## src/rtl/aud_frame_sched.sv

```systemverilog
// Stereo frame scheduler: round-robin merges two producers into a frame FIFO and
// streams left/right halves to an I2S serializer on LRCK edges. Optional macro: AUD_UNDERRUN_CNT_EN.
`timescale 1ns/1ps
module aud_frame_sched #(
    parameter int DEPTH = 8,
    parameter int AW    = 3
) (
    input  logic          clk,
    input  logic          rst,
    input  logic          aud_lrck,
    input  logic [31:0]   src0_frame,
    input  logic          src0_valid,
    output logic          src0_ready,
    input  logic [31:0]   src1_frame,
    input  logic          src1_valid,
    output logic          src1_ready,
    output logic [15:0]   smpl,
    output logic          frame_pop,
    output logic          underrun,
    output logic [AW:0]   fill
`ifdef AUD_UNDERRUN_CNT_EN
    ,
    output logic [7:0]    underrun_cnt
`endif
);

    localparam logic [AW:0] FULL = (AW+1)'(DEPTH);

    logic [31:0]   mem_q [DEPTH];
    logic [AW-1:0] wr_q, wr_d, rd_q, rd_d;
    logic [AW:0]   fill_q, fill_d;
    logic          lrck_q;
    logic          rr_q, rr_d;
    logic [31:0]   hold_q, hold_d;
    logic [15:0]   smpl_q, smpl_d;
    logic          pop_q, under_q;

    logic          left_edge, right_edge, empty, full;
    logic          gnt0, gnt1, push, pop;
    logic [31:0]   wdata;

    always_comb begin
        left_edge  = lrck_q & ~aud_lrck;
        right_edge = ~lrck_q & aud_lrck;
        empty      = (fill_q == '0);
        full       = (fill_q == FULL);
        gnt0       = 1'b0;
        gnt1       = 1'b0;
        rr_d       = rr_q;
        // rr_q == 0 favours src0; the pointer only moves on contention
        if (!rst && !full) begin
            if (src0_valid && src1_valid) begin
                gnt0 = ~rr_q;
                gnt1 = rr_q;
                rr_d = ~rr_q;
            end else begin
                gnt0 = src0_valid;
                gnt1 = src1_valid;
            end
        end
        push  = gnt0 | gnt1;
        wdata = gnt1 ? src1_frame : src0_frame;
        // Pop only looks at registered fill, so a same-cycle push cannot cover an empty FIFO
        pop   = left_edge & ~empty;

        wr_d   = push ? wr_q + AW'(1) : wr_q;
        rd_d   = pop  ? rd_q + AW'(1) : rd_q;
        fill_d = fill_q;
        case ({push, pop})
            2'b10:   fill_d = fill_q + (AW+1)'(1);
            2'b01:   fill_d = fill_q - (AW+1)'(1);
            default: fill_d = fill_q;
        endcase

        hold_d = hold_q;
        smpl_d = smpl_q;
        if (left_edge) begin
            hold_d = pop ? mem_q[rd_q] : 32'd0;
            smpl_d = hold_d[31:16];
        end else if (right_edge) begin
            smpl_d = hold_q[15:0];
        end
    end

    always_ff @(posedge clk) begin
        if (rst) begin
            wr_q    <= '0;
            rd_q    <= '0;
            fill_q  <= '0;
            lrck_q  <= 1'b0;
            rr_q    <= 1'b0;
            hold_q  <= '0;
            smpl_q  <= '0;
            pop_q   <= 1'b0;
            under_q <= 1'b0;
        end else begin
            wr_q    <= wr_d;
            rd_q    <= rd_d;
            fill_q  <= fill_d;
            lrck_q  <= aud_lrck;
            rr_q    <= rr_d;
            hold_q  <= hold_d;
            smpl_q  <= smpl_d;
            pop_q   <= pop;
            under_q <= left_edge & empty;
        end
    end

    // Storage is data only; stale entries are unreachable once the pointers reset
    always_ff @(posedge clk) begin
        if (push) begin
            mem_q[wr_q] <= wdata;
        end
    end

`ifdef AUD_UNDERRUN_CNT_EN
    logic [7:0] ucnt_q;

    always_ff @(posedge clk) begin
        if (rst) begin
            ucnt_q <= '0;
        end else if (under_q && ucnt_q != 8'hFF) begin
            ucnt_q <= ucnt_q + 8'd1;
        end
    end

    assign underrun_cnt = ucnt_q;
`endif

    assign src0_ready = gnt0;
    assign src1_ready = gnt1;
    assign smpl       = smpl_q;
    assign frame_pop  = pop_q;
    assign underrun   = under_q;
    assign fill       = fill_q;

endmodule

```

## config.mk

```make
export PLATFORM = asap7
export DESIGN_NAME = aud_frame_sched
export DESIGN_NICKNAME = d
export VERILOG_FILES = /design/src/rtl/aud_frame_sched.sv
export SDC_FILE = /design/constraint.sdc
export NUM_CORES = 1
export LEC_CHECK = 0
export ABC_AREA = 1
export BUFFER_PORTS_ARGS = -buffer_cell BUFx2_ASAP7_75t_R
export CAP_MARGIN = 20
export CORE_MARGIN = 0.75
export CORE_UTILIZATION = 25
export CORNER = BC
export DETAILED_ROUTE_END_ITERATION = 12
export PLACE_DENSITY = 0.41
export SYNTH_ARGS = -nofsm -noshare
export SYNTH_HDL_FRONTEND = slang
export SYNTH_SLANG_ARGS = --single-unit
```

## constraint.sdc

```tcl
# times in ps, capacitances in fF
create_clock -name clk -period 670 [get_ports clk]
set_input_delay 67 -clock clk [delete_from_list [all_inputs] [get_ports clk]]
set_output_delay 67 -clock clk [all_outputs]
set_load 10 [all_outputs]
```

==> results of run 1 <==
stage by stage:
step	instance area, um2	setup WS [ps]	hold slack, ps	utilization
2_1_floorplan	203	343	42.6	-
3_3_place_gp	211	276	43.7	0.261
3_5_place_dp	211	277	43.9	0.261
4_1_cts	219	256	20.7	0.270
5_1_grt	219	245	20.6	0.271
6_report	219	267	24.1	0.271
report_power, final:
part	switching (uW)	internal [uW]	leakage [uW]
Sequential	90.3	908	0.0436
Clock	256	306	0.00739
Combinational	191	241	0.0824
area by class of cell:
| class | instances | area, um2 | share of cell area |
|---|---|---|---|
| clock buffer | 28 | 7.29 | 0.0333 |
| sequential | 305 | 89.0 | 0.407 |
| clock inverter | 4 | 0.321 | 0.00147 |
| inverter | 38 | 1.74 | 0.00793 |
| timing repair buffer | 112 | 9.21 | 0.0421 |
| multi-input combinational | 1115 | 104 | 0.474 |
| tap | 263 | 7.67 | 0.0350 |
synthesized netlist by cell type (6+ instances only):
master	count	share of area
NOR2x1	203	0.087
AND2x2	53	0.023
BUFx4f	7	0.0040
BUFx3	9	0.0039
OA21x2	132	0.066
NAND2x1	109	0.047
AND3x1	8	0.0034
AOI21x1	71	0.041
NOR2x2	6	0.0043
OAI21x1	38	0.022
INVx1	36	0.0077
BUFx2	100	0.036
AO21x1	482	0.21
DFFHQNx1	305	0.44
routing by layer:
layer  vias to the layer above  part of all wire  global-route usage
M3                         449              0.47               0.137
M7                           -                 0                   0
M4                          74             0.041             0.00946
M5                           0             0.018             0.00923
M6                           0                 0                   0
M2                        7672              0.47               0.177
M1                        5344                 -                   -
flip-flops by register name (all words and copies together) (netlist names), named ones only:
signal / flops
wr_q: 3
fill: 4
hold_q: 16
rd_q: 3
mem_q: 256
lrck_q: 1
smpl: 16
rr_q: 1
frame_pop: 1
underrun: 1
worst max-delay path: stages, from the launching register on:
cell	delay, ps
DFFHQNx1	57
INVx3	11
NAND2x1	8
OAI21x1	12
BUFx3	40
NOR2x1	54
BUFx3	41
BUFx2	34
cells in the final DEF (no fill, tap or decap), drive strengths merged:
master,n
AND2,53
DFFHQN,305
INV,42
XOR2,4
OR3,1
NOR2,209
AND5,1
BUF,140
AOI21,71
AO21,482
OA21,132
OAI21,38
FA,1
AND3,8
NAND2,111
OR2,4
worst max path at each step:
stage | depth (start not counted) | slack [ps] | end | from
6_report | 7 | 267 | src1_ready | fill[3]
5_1_grt | 7 | 245 | src1_ready | fill[3]
4_1_cts | 7 | 256 | src1_ready | fill[3]
3_5_place_dp | 12 | 277 | fill[2] | aud_lrck
3_3_place_gp | 12 | 276 | fill[2] | aud_lrck
2_1_floorplan | 12 | 343 | fill[2] | fill[0]
cells by family after synthesis:
group | after synthesis | share of synthesized area
buffers and inverters | 157 | 0.0539
adder cells (fa/ha/maj) | 1 | 0.00100
flip-flops | 305 | 0.437
XOR/XNOR | 4 | 0.00315
AO/OA/AOI/OAI | 723 | 0.336
AND/OR/NAND/NOR | 387 | 0.169
==> run_results.csv, run 1 <==
group,metric,value,unit
setup_path,reg2reg_depth,11,
global_route,grt_pass1_wl,7.58,mm
routing,routed-wl-m3,2.43,mm
outcome,status,"completed",
setup_path,end_kind,"output port",
setup_path,regToRegStartpoint,"lrck_q",
synth,yosysSeqAreaShare,0.437,
setup_path,regToRegEndpoint,"fill[2]",
floorplanning,num_io_pins,93,
routing,wl_m2,2.44,mm
placed_design,io_buffer_count,92,
routing,drtPass1Iterations,4,
hold_path,hp-start,"rst",
routing,ant_nets,0,
synth,synth_area,203,um2
routing,routedWlPerCell,2.77,um
clock_network,clock-root-buffer,"BUFx8",
floorplanning,die_h,30.0,um
floorplanning,dieArea,902,um2
setup_path,worstPathArrival,336,ps
synth,yosys_warnings,1,
sta,fin_skew,8.81,ps
synth,ys_types,25,
floorplanning,initial_utilization,0.252,
clock_network,cts_sinks,305,
power_and_ir_drop,peakVddDrop,0.00275,V
hold_path,hold_path_end,"fill[3]",
sta,relSlewSlack,0.273,
routing,route.m4.wl,213,um
hold_path,whs_path_depth,4,
floorplanning,rows,105,
clock_network,postCtsHoldBufs,0,
sta,worstMarginPinSlew,233,ps
floorplanning,fp.dieW,30.0,um
routing,vias_per_cell,7.26,
cells_and_area,fillerInstances,3593,
routing,drt_iter0_markers,166,
cells_and_area,nNetsFinal,1660,
routing,route.vias.total,13500,
synth,synth_seq_cells,305,
cells_and_area,fin_cells,1865,
sta,setup_viol,0,
global_route,grt_max_degree,128,
placed_design,dpl.hpwl,3.06,mm
clock_network,clock_latency,69,ps
clock_network,clkTransAtPathRegs,16,ps
placed_design,place_congestion,0.539,
power_and_ir_drop,finalPower,1990,uW
setup_path,reg2reg_slack,323,ps
sta,layout_min_cycle_time,403,ps
clock_network,htree_levels,1,
synth,synth_fp_nets,1647,
clock_network,cts_resized,0,
clock_network,cts_setup_buffers,0,
cells_and_area,diodes,0,
routing,drcViolationCount,0,
routing,wl,5.18,mm
sta,final.period_utilization,0.601,
synth,ys.flop_type,"DFFHQNx1",
clock_network,cts_buffer_depth,3,
sta,slew_violations,0,
power_and_ir_drop,power_density,9110,mW/mm2
setup_path,required,603,ps
synth,avgSynthCellArea,0.129,um2
flow_run,drv_cap,0,
power_and_ir_drop,power.leakage,0.133,uW
synth,async_flop_share,0,
setup_path,path_max_fanout,34,
floorplanning,coreArea,808,um2
global_route,grt_pass1_vias,12300,
sta,setup_tns,0,ps
clock_network,cts_tree,"built",
global_route,grtUsageTotal,0.0686,
sta,hold_viol_final,0,
clock_network,cts_buffers,18,
sta,rsz0062_at_grt,"false",
placed_design,numPlacedInstances,1832,
setup_path,path_class,"flop to output port",
global_route,overflow,0,
synth,syn_inst,1577,
cells_and_area,drive_above_1_share,0.220,
cells_and_area,area_delta_synth_final,7.57,%
setup_path,critPathLaunchType,"flop",
sta,max_freq,2.48,GHz
hold_path,min_path_type,"input port to flop",
Note: power is estimated with default switching activity, not from simulation.
==> run 2: changes to the inputs <==
--- a/config.mk
+++ b/config.mk
@@ -12,7 +12,7 @@
 export CORE_UTILIZATION = 25
 export CORNER = BC
 export DETAILED_ROUTE_END_ITERATION = 12
-export PLACE_DENSITY = 0.41
+export PLACE_DENSITY = 0.42
 export SYNTH_ARGS = -nofsm -noshare
 export SYNTH_HDL_FRONTEND = slang
 export SYNTH_SLANG_ARGS = --single-unit
==> constraint.sdc (replaced) <==
# times in ps, capacitances in fF
create_clock -name clk -period 337 [get_ports clk]
set_input_delay 33.7 -clock clk [delete_from_list [all_inputs] [get_ports clk]]
set_output_delay 33.7 -clock clk [all_outputs]
set_load 10 [all_outputs]
==> run_results.csv, run 2 (synthesized netlist as in run 1, its figures left out) <==
group,metric,value,unit
setup_path,path_delay_family,"buffers and inverters",
cells_and_area,drive_above_1_share,0.232,
routing,ant_nets,0,
cells_and_area,nNetsFinal,1686,
cells_and_area,largest_register_ffs,256,
sta,fin_skew,6.88,ps
floorplanning,coreArea,808,um2
placed_design,io_buffer_count,92,
cells_and_area,top_register,"mem_q",
setup_path,path_class,"flop to output port",
routing,route.vias.total,13700,
global_route,grt_pass1_vias,12600,
placed_design,place_congestion,0.527,
routing,vias_per_cell,7.26,
power_and_ir_drop,peakVddDrop,0.00463,V
hold_path,min_path_type,"input port to flop",
clock_network,clkTransAtPathRegs,14,ps
setup_path,cp_num_buf_inv,4,
setup_path,critPathCapture,"src1_ready",
clock_network,clock-root-buffer,"BUFx8",
sta,setup_tns,0,ps
clock_network,htree_levels,1,
cells_and_area,layout_commonest_cell,"AO21x1",
floorplanning,rows,105,
outcome,status,"completed",
sta,slew_violations,0,
routing,drtPass1Iterations,4,
routing,drcViolationCount,0,
global_route,grt_max_degree,106,
power_and_ir_drop,power_density,18000,mW/mm2
sta,setup_viol,0,
clock_network,cts_sinks,305,
floorplanning,num_io_pins,93,
routing,drt_iter0_markers,236,
hold_path,hp-start,"aud_lrck",
setup_path,worst_path_max_delay_cell,"DFFHQNx2",
sta,layout_min_cycle_time,320,ps
clock_network,cts_buffer_depth,3,
clock_network,cts_tree,"built",
setup_path,required,303,ps
floorplanning,dieArea,902,um2
cells_and_area,mostFrequentLayoutCells,"AO21x1, DFFHQNx1, NOR2x1",
global_route,grt_pass1_wl,7.64,mm
routing,routedWlPerCell,2.77,um
setup_path,worstPathArrival,286,ps
flow_run,drv_cap,0,
global_route,grtUsageTotal,0.0689,
setup_path,cp-startpoint,"fill[3]",
cells_and_area,area_delta_synth_final,8.87,%
cells_and_area,diodes,0,
routing,wl,5.24,mm
sta,hold_viol_final,0,
floorplanning,die_h,30.0,um
sta,worstMarginPinSlew,219,ps
setup_path,critical_path.cell_chain,"INVx3 -> NAND2x1 -> OAI21x1 -> BUFx4 -> NOR2x1 -> BUFx3 -> BUFx3",
setup_path,reg2reg_depth,8,
sta,relSlewSlack,0.317,
sta,final.period_utilization,0.948,
setup_path,end_kind,"output port",
setup_path,regToRegEndpoint,"smpl[6]",
setup_path,worst-path-stages,7,
setup_path,regToRegStartpoint,"fill[0]",
setup_path,path_max_fanout,34,
setup_path,crit_top_cell,"BUFx3",
power_and_ir_drop,finalPower,4000,uW
power_and_ir_drop,power.leakage,0.137,uW
global_route,overflow,0,
setup_path,critPathLaunchType,"flop",
floorplanning,initial_utilization,0.252,
floorplanning,fp.dieW,30.0,um
placed_design,dpl.hpwl,3.27,mm
clock_network,cts_buffers,19,
sta,rsz0062_at_grt,"false",
setup_path,max_stage_delay,55,ps
clock_network,clock_latency,68,ps
sta,max_freq,3.13,GHz
setup_path,reg2reg_slack,36,ps
==> run 2: cell count changes in the layout (fill, tap and decap cells not counted), sizes merged <==
cell  delta
INV      -3
BUF     +27
==> run 2: where the power goes <==
group / total [uW] / internal (uW) / switching (uW)
Clock: 1140 / 633 / 503
Sequential: 1990 / 1810 / 179
Combinational: 872 / 485 / 387
Total: 4000 / 2930 / 1070
==> run 2: worst min-delay path by stage <==
stage,end,cells past startpoint
floorplan,hold_q[15],2
finish,lrck_q,4
global route,rr_q,4
detailed placement,hold_q[7],2
CTS,rr_q,4
global placement,hold_q[12],2
==> run 2: cell type report <==
cell class                      count  area [um2]
Clock buffer                       30        7.68
Clock inverter                      1      0.0729
Fill cell                        3591         587
Inverter                           38        1.74
Multi-Input combinational cell   1115         104
Sequential cell                   305        89.0
Tap cell                          263        7.67
Timing Repair Buffer              137        11.7
==> run 2: repair_timing <==
item                                    CTS  global route
endpoints found under the setup margin    0             1
setup buffers                             0             0
hold buffers                              3             0
hold endpoints to repair                  8             0
resized for setup                         0             3
==> run 2: stage by stage <==
step / area [um2] / instances / hold WS (ps) / setup slack, ps / utilization
floorplan: 203 / 1577 / 42.6 / 9.84 / -
global placement: 213 / 1855 / 43.7 / 51.5 / 0.264
detailed placement: 213 / 1855 / 44.1 / 50.7 / 0.264
CTS: 221 / 1889 / 1.21 / 1.90 / 0.274
global route: 221 / 1889 / 0.833 / 0.486 / 0.274
finish: 221 / 1889 / 5.00 / 17.4 / 0.274
==> run 2: tightest hold or removal path, cell delays in order <==
cell	delay (ps)
BUFx2	12
INVx1	7
BUFx3	22
NOR2x1	10
==> run 2: metal layers <==
| layer | global-route usage | part of all wire | wire, um |
|---|---|---|---|
| M2 | 0.175 | 0.47 | 2450 |
| M3 | 0.137 | 0.46 | 2430 |
| M4 | 0.0130 | 0.049 | 256 |
| M5 | 0.00906 | 0.018 | 93 |
| M6 | 0 | 0 | 0 |
| M7 | 0 | 0 | 0 |
==> run 3: changes to the inputs <==
--- a/config.mk
+++ b/config.mk
@@ -12,7 +12,8 @@
 export CORE_UTILIZATION = 25
 export CORNER = BC
 export DETAILED_ROUTE_END_ITERATION = 12
-export PLACE_DENSITY = 0.42
+export PLACE_DENSITY = 0.49
+export SLEW_MARGIN = 10
 export SYNTH_ARGS = -nofsm -noshare
 export SYNTH_HDL_FRONTEND = slang
 export SYNTH_SLANG_ARGS = --single-unit
==> run_results.csv, run 3 (synthesized netlist as in run 1, its figures left out) <==
group,metric,value,unit
cells_and_area,top_register,"mem_q",
routing,wl,5.04,mm
sta,slew_violations,0,
power_and_ir_drop,power.leakage,0.135,uW
placed_design,pre_cts_slack,41.7,ps
setup_path,path_class,"flop to output port",
global_route,overflow,0,
cells_and_area,nNetsFinal,1683,
cells_and_area,diodes,0,
power_and_ir_drop,finalPower,3910,uW
clock_network,clock-root-buffer,"BUFx8",
sta,layout_min_cycle_time,312,ps
clock_network,clkTransAtPathRegs,14,ps
setup_path,path_max_fanout,12,
global_route,grtUsagem2,0.171,
sta,max_freq,3.21,GHz
routing,drt_iter0_markers,247,
cells_and_area,drive_above_1_share,0.231,
outcome,status,"completed",
sta,setup_viol,0,
global_route,m3_usage,0.131,
power_and_ir_drop,peakVddDrop,0.00453,V
flow_run,drv_cap,0,
floorplanning,num_io_pins,93,
floorplanning,die_h,30.0,um
global_route,grt_max_degree,65,
routing,ant_nets,0,
routing,drcViolationCount,0,
placed_design,place_congestion,0.531,
placed_design,dpl.hpwl,3.24,mm
clock_network,cts_sinks,305,
floorplanning,fp.dieW,30.0,um
clock_network,cts_tree,"built",
clock_network,clock_latency,68,ps
routing,routedWlPerCell,2.67,um
cells_and_area,area_delta_synth_final,8.63,%
setup_path,required,303,ps
clock_network,cts_resized,0,
sta,rsz0062_at_grt,"false",
sta,final.period_utilization,0.925,
floorplanning,initial_utilization,0.252,
floorplanning,dieArea,902,um2
clock_network,htree_levels,1,
sta,fin_skew,7.18,ps
cells_and_area,largest_register_ffs,256,
sta,setup_tns,0,ps
setup_path,end_kind,"output port",
global_route,m4_usage,0.0127,
cells_and_area,mostFrequentLayoutCells,"AO21x1, DFFHQNx1, NOR2x1",
setup_path,worstPathArrival,278,ps
routing,route.vias.total,13700,
clock_network,cts_buffers,18,
sta,worstMarginPinSlew,183,ps
sta,postLayoutSetupSlackWorst,25.4,ps
global_route,grt_pass1_wl,7.45,mm
global_route,busiest_layer,"M2",
placed_design,io_buffer_count,92,
placed_design,dpl_cell_area,213,um2
global_route,grtUsageTotal,0.0664,
cells_and_area,postLayoutCellArea,221,um2
power_and_ir_drop,power_density,17700,mW/mm2
global_route,grt_pass1_vias,12500,
setup_path,critPathLaunchType,"flop",
clock_network,cts_buffer_depth,3,
floorplanning,coreArea,808,um2
cells_and_area,layout_commonest_cell,"AO21x1",
hold_path,min_path_type,"input port to flop",
sta,hold_viol_final,0,
sta,relSlewSlack,0.429,
routing,vias_per_cell,7.24,
floorplanning,rows,105,
routing,drtPass1Iterations,3,
[run 3: cell types whose count changed in the layout (fill, tap and decap cells not counted), sizes merged]
cell     before  now
INV          39   41
CKINVDC       0    2
BUF         167  162
[run 3: path summary, 6_finish.rpt]
check,startpoint,end,slack (ps),depth (start not counted)
hold reg to reg,hold_q[6],hold_q[6],44,2
setup / recovery,fill[3],src1_ready,25,6
setup reg to reg,fill[3],mem_q[1][14],37,9
hold / removal,src1_valid,wr_q[0],4,4
[run 3: through the flow]
stage	hold WS [ps]	util	cells
3_5_place_dp	44.0	0.264	1855
4_1_cts	0.185	0.273	1888
6_report	4.38	0.273	1888
5_1_grt	2.36	0.273	1888
3_3_place_gp	43.6	0.264	1855
2_1_floorplan	42.6	-	1577
[run 3: timing repair]
action / 4_1_cts / 5_1_grt
hold buffers: 1 / 0
hold endpoints to repair: 7 / 0
setup buffers: 0 / 0
[run 3: final cells by class]
cell class,count,area [um2]
Clock inverter,5,0.948
Timing Repair Buffer,135,11.5
Inverter,38,1.74
Sequential cell,305,89.0
Fill cell,3533,587
Tap cell,263,7.67
Clock buffer,27,6.53
Multi-Input combinational cell,1115,104
[run 3: power breakdown]
part	internal, uW	switching (uW)	leakage (uW)
sequential	1810	178	0.0435
clock	544	516	0.00680
combinational	482	389	0.0851
total	2830	1080	0.135
[run 3: per-layer routing]
metal	part of all wire	wire length, um
M7	0	0
M6	0	0
M5	0.017	86
M4	0.060	301
M3	0.46	2340
M2	0.46	2310
[run 3: critical path: stages (launching register included)]
cell	delay (ps)
DFFHQNx1	57
INVx3	11
NAND2x1	8
OAI21x1	24
NOR2x1	38
BUFx3	35
BUFx2	31
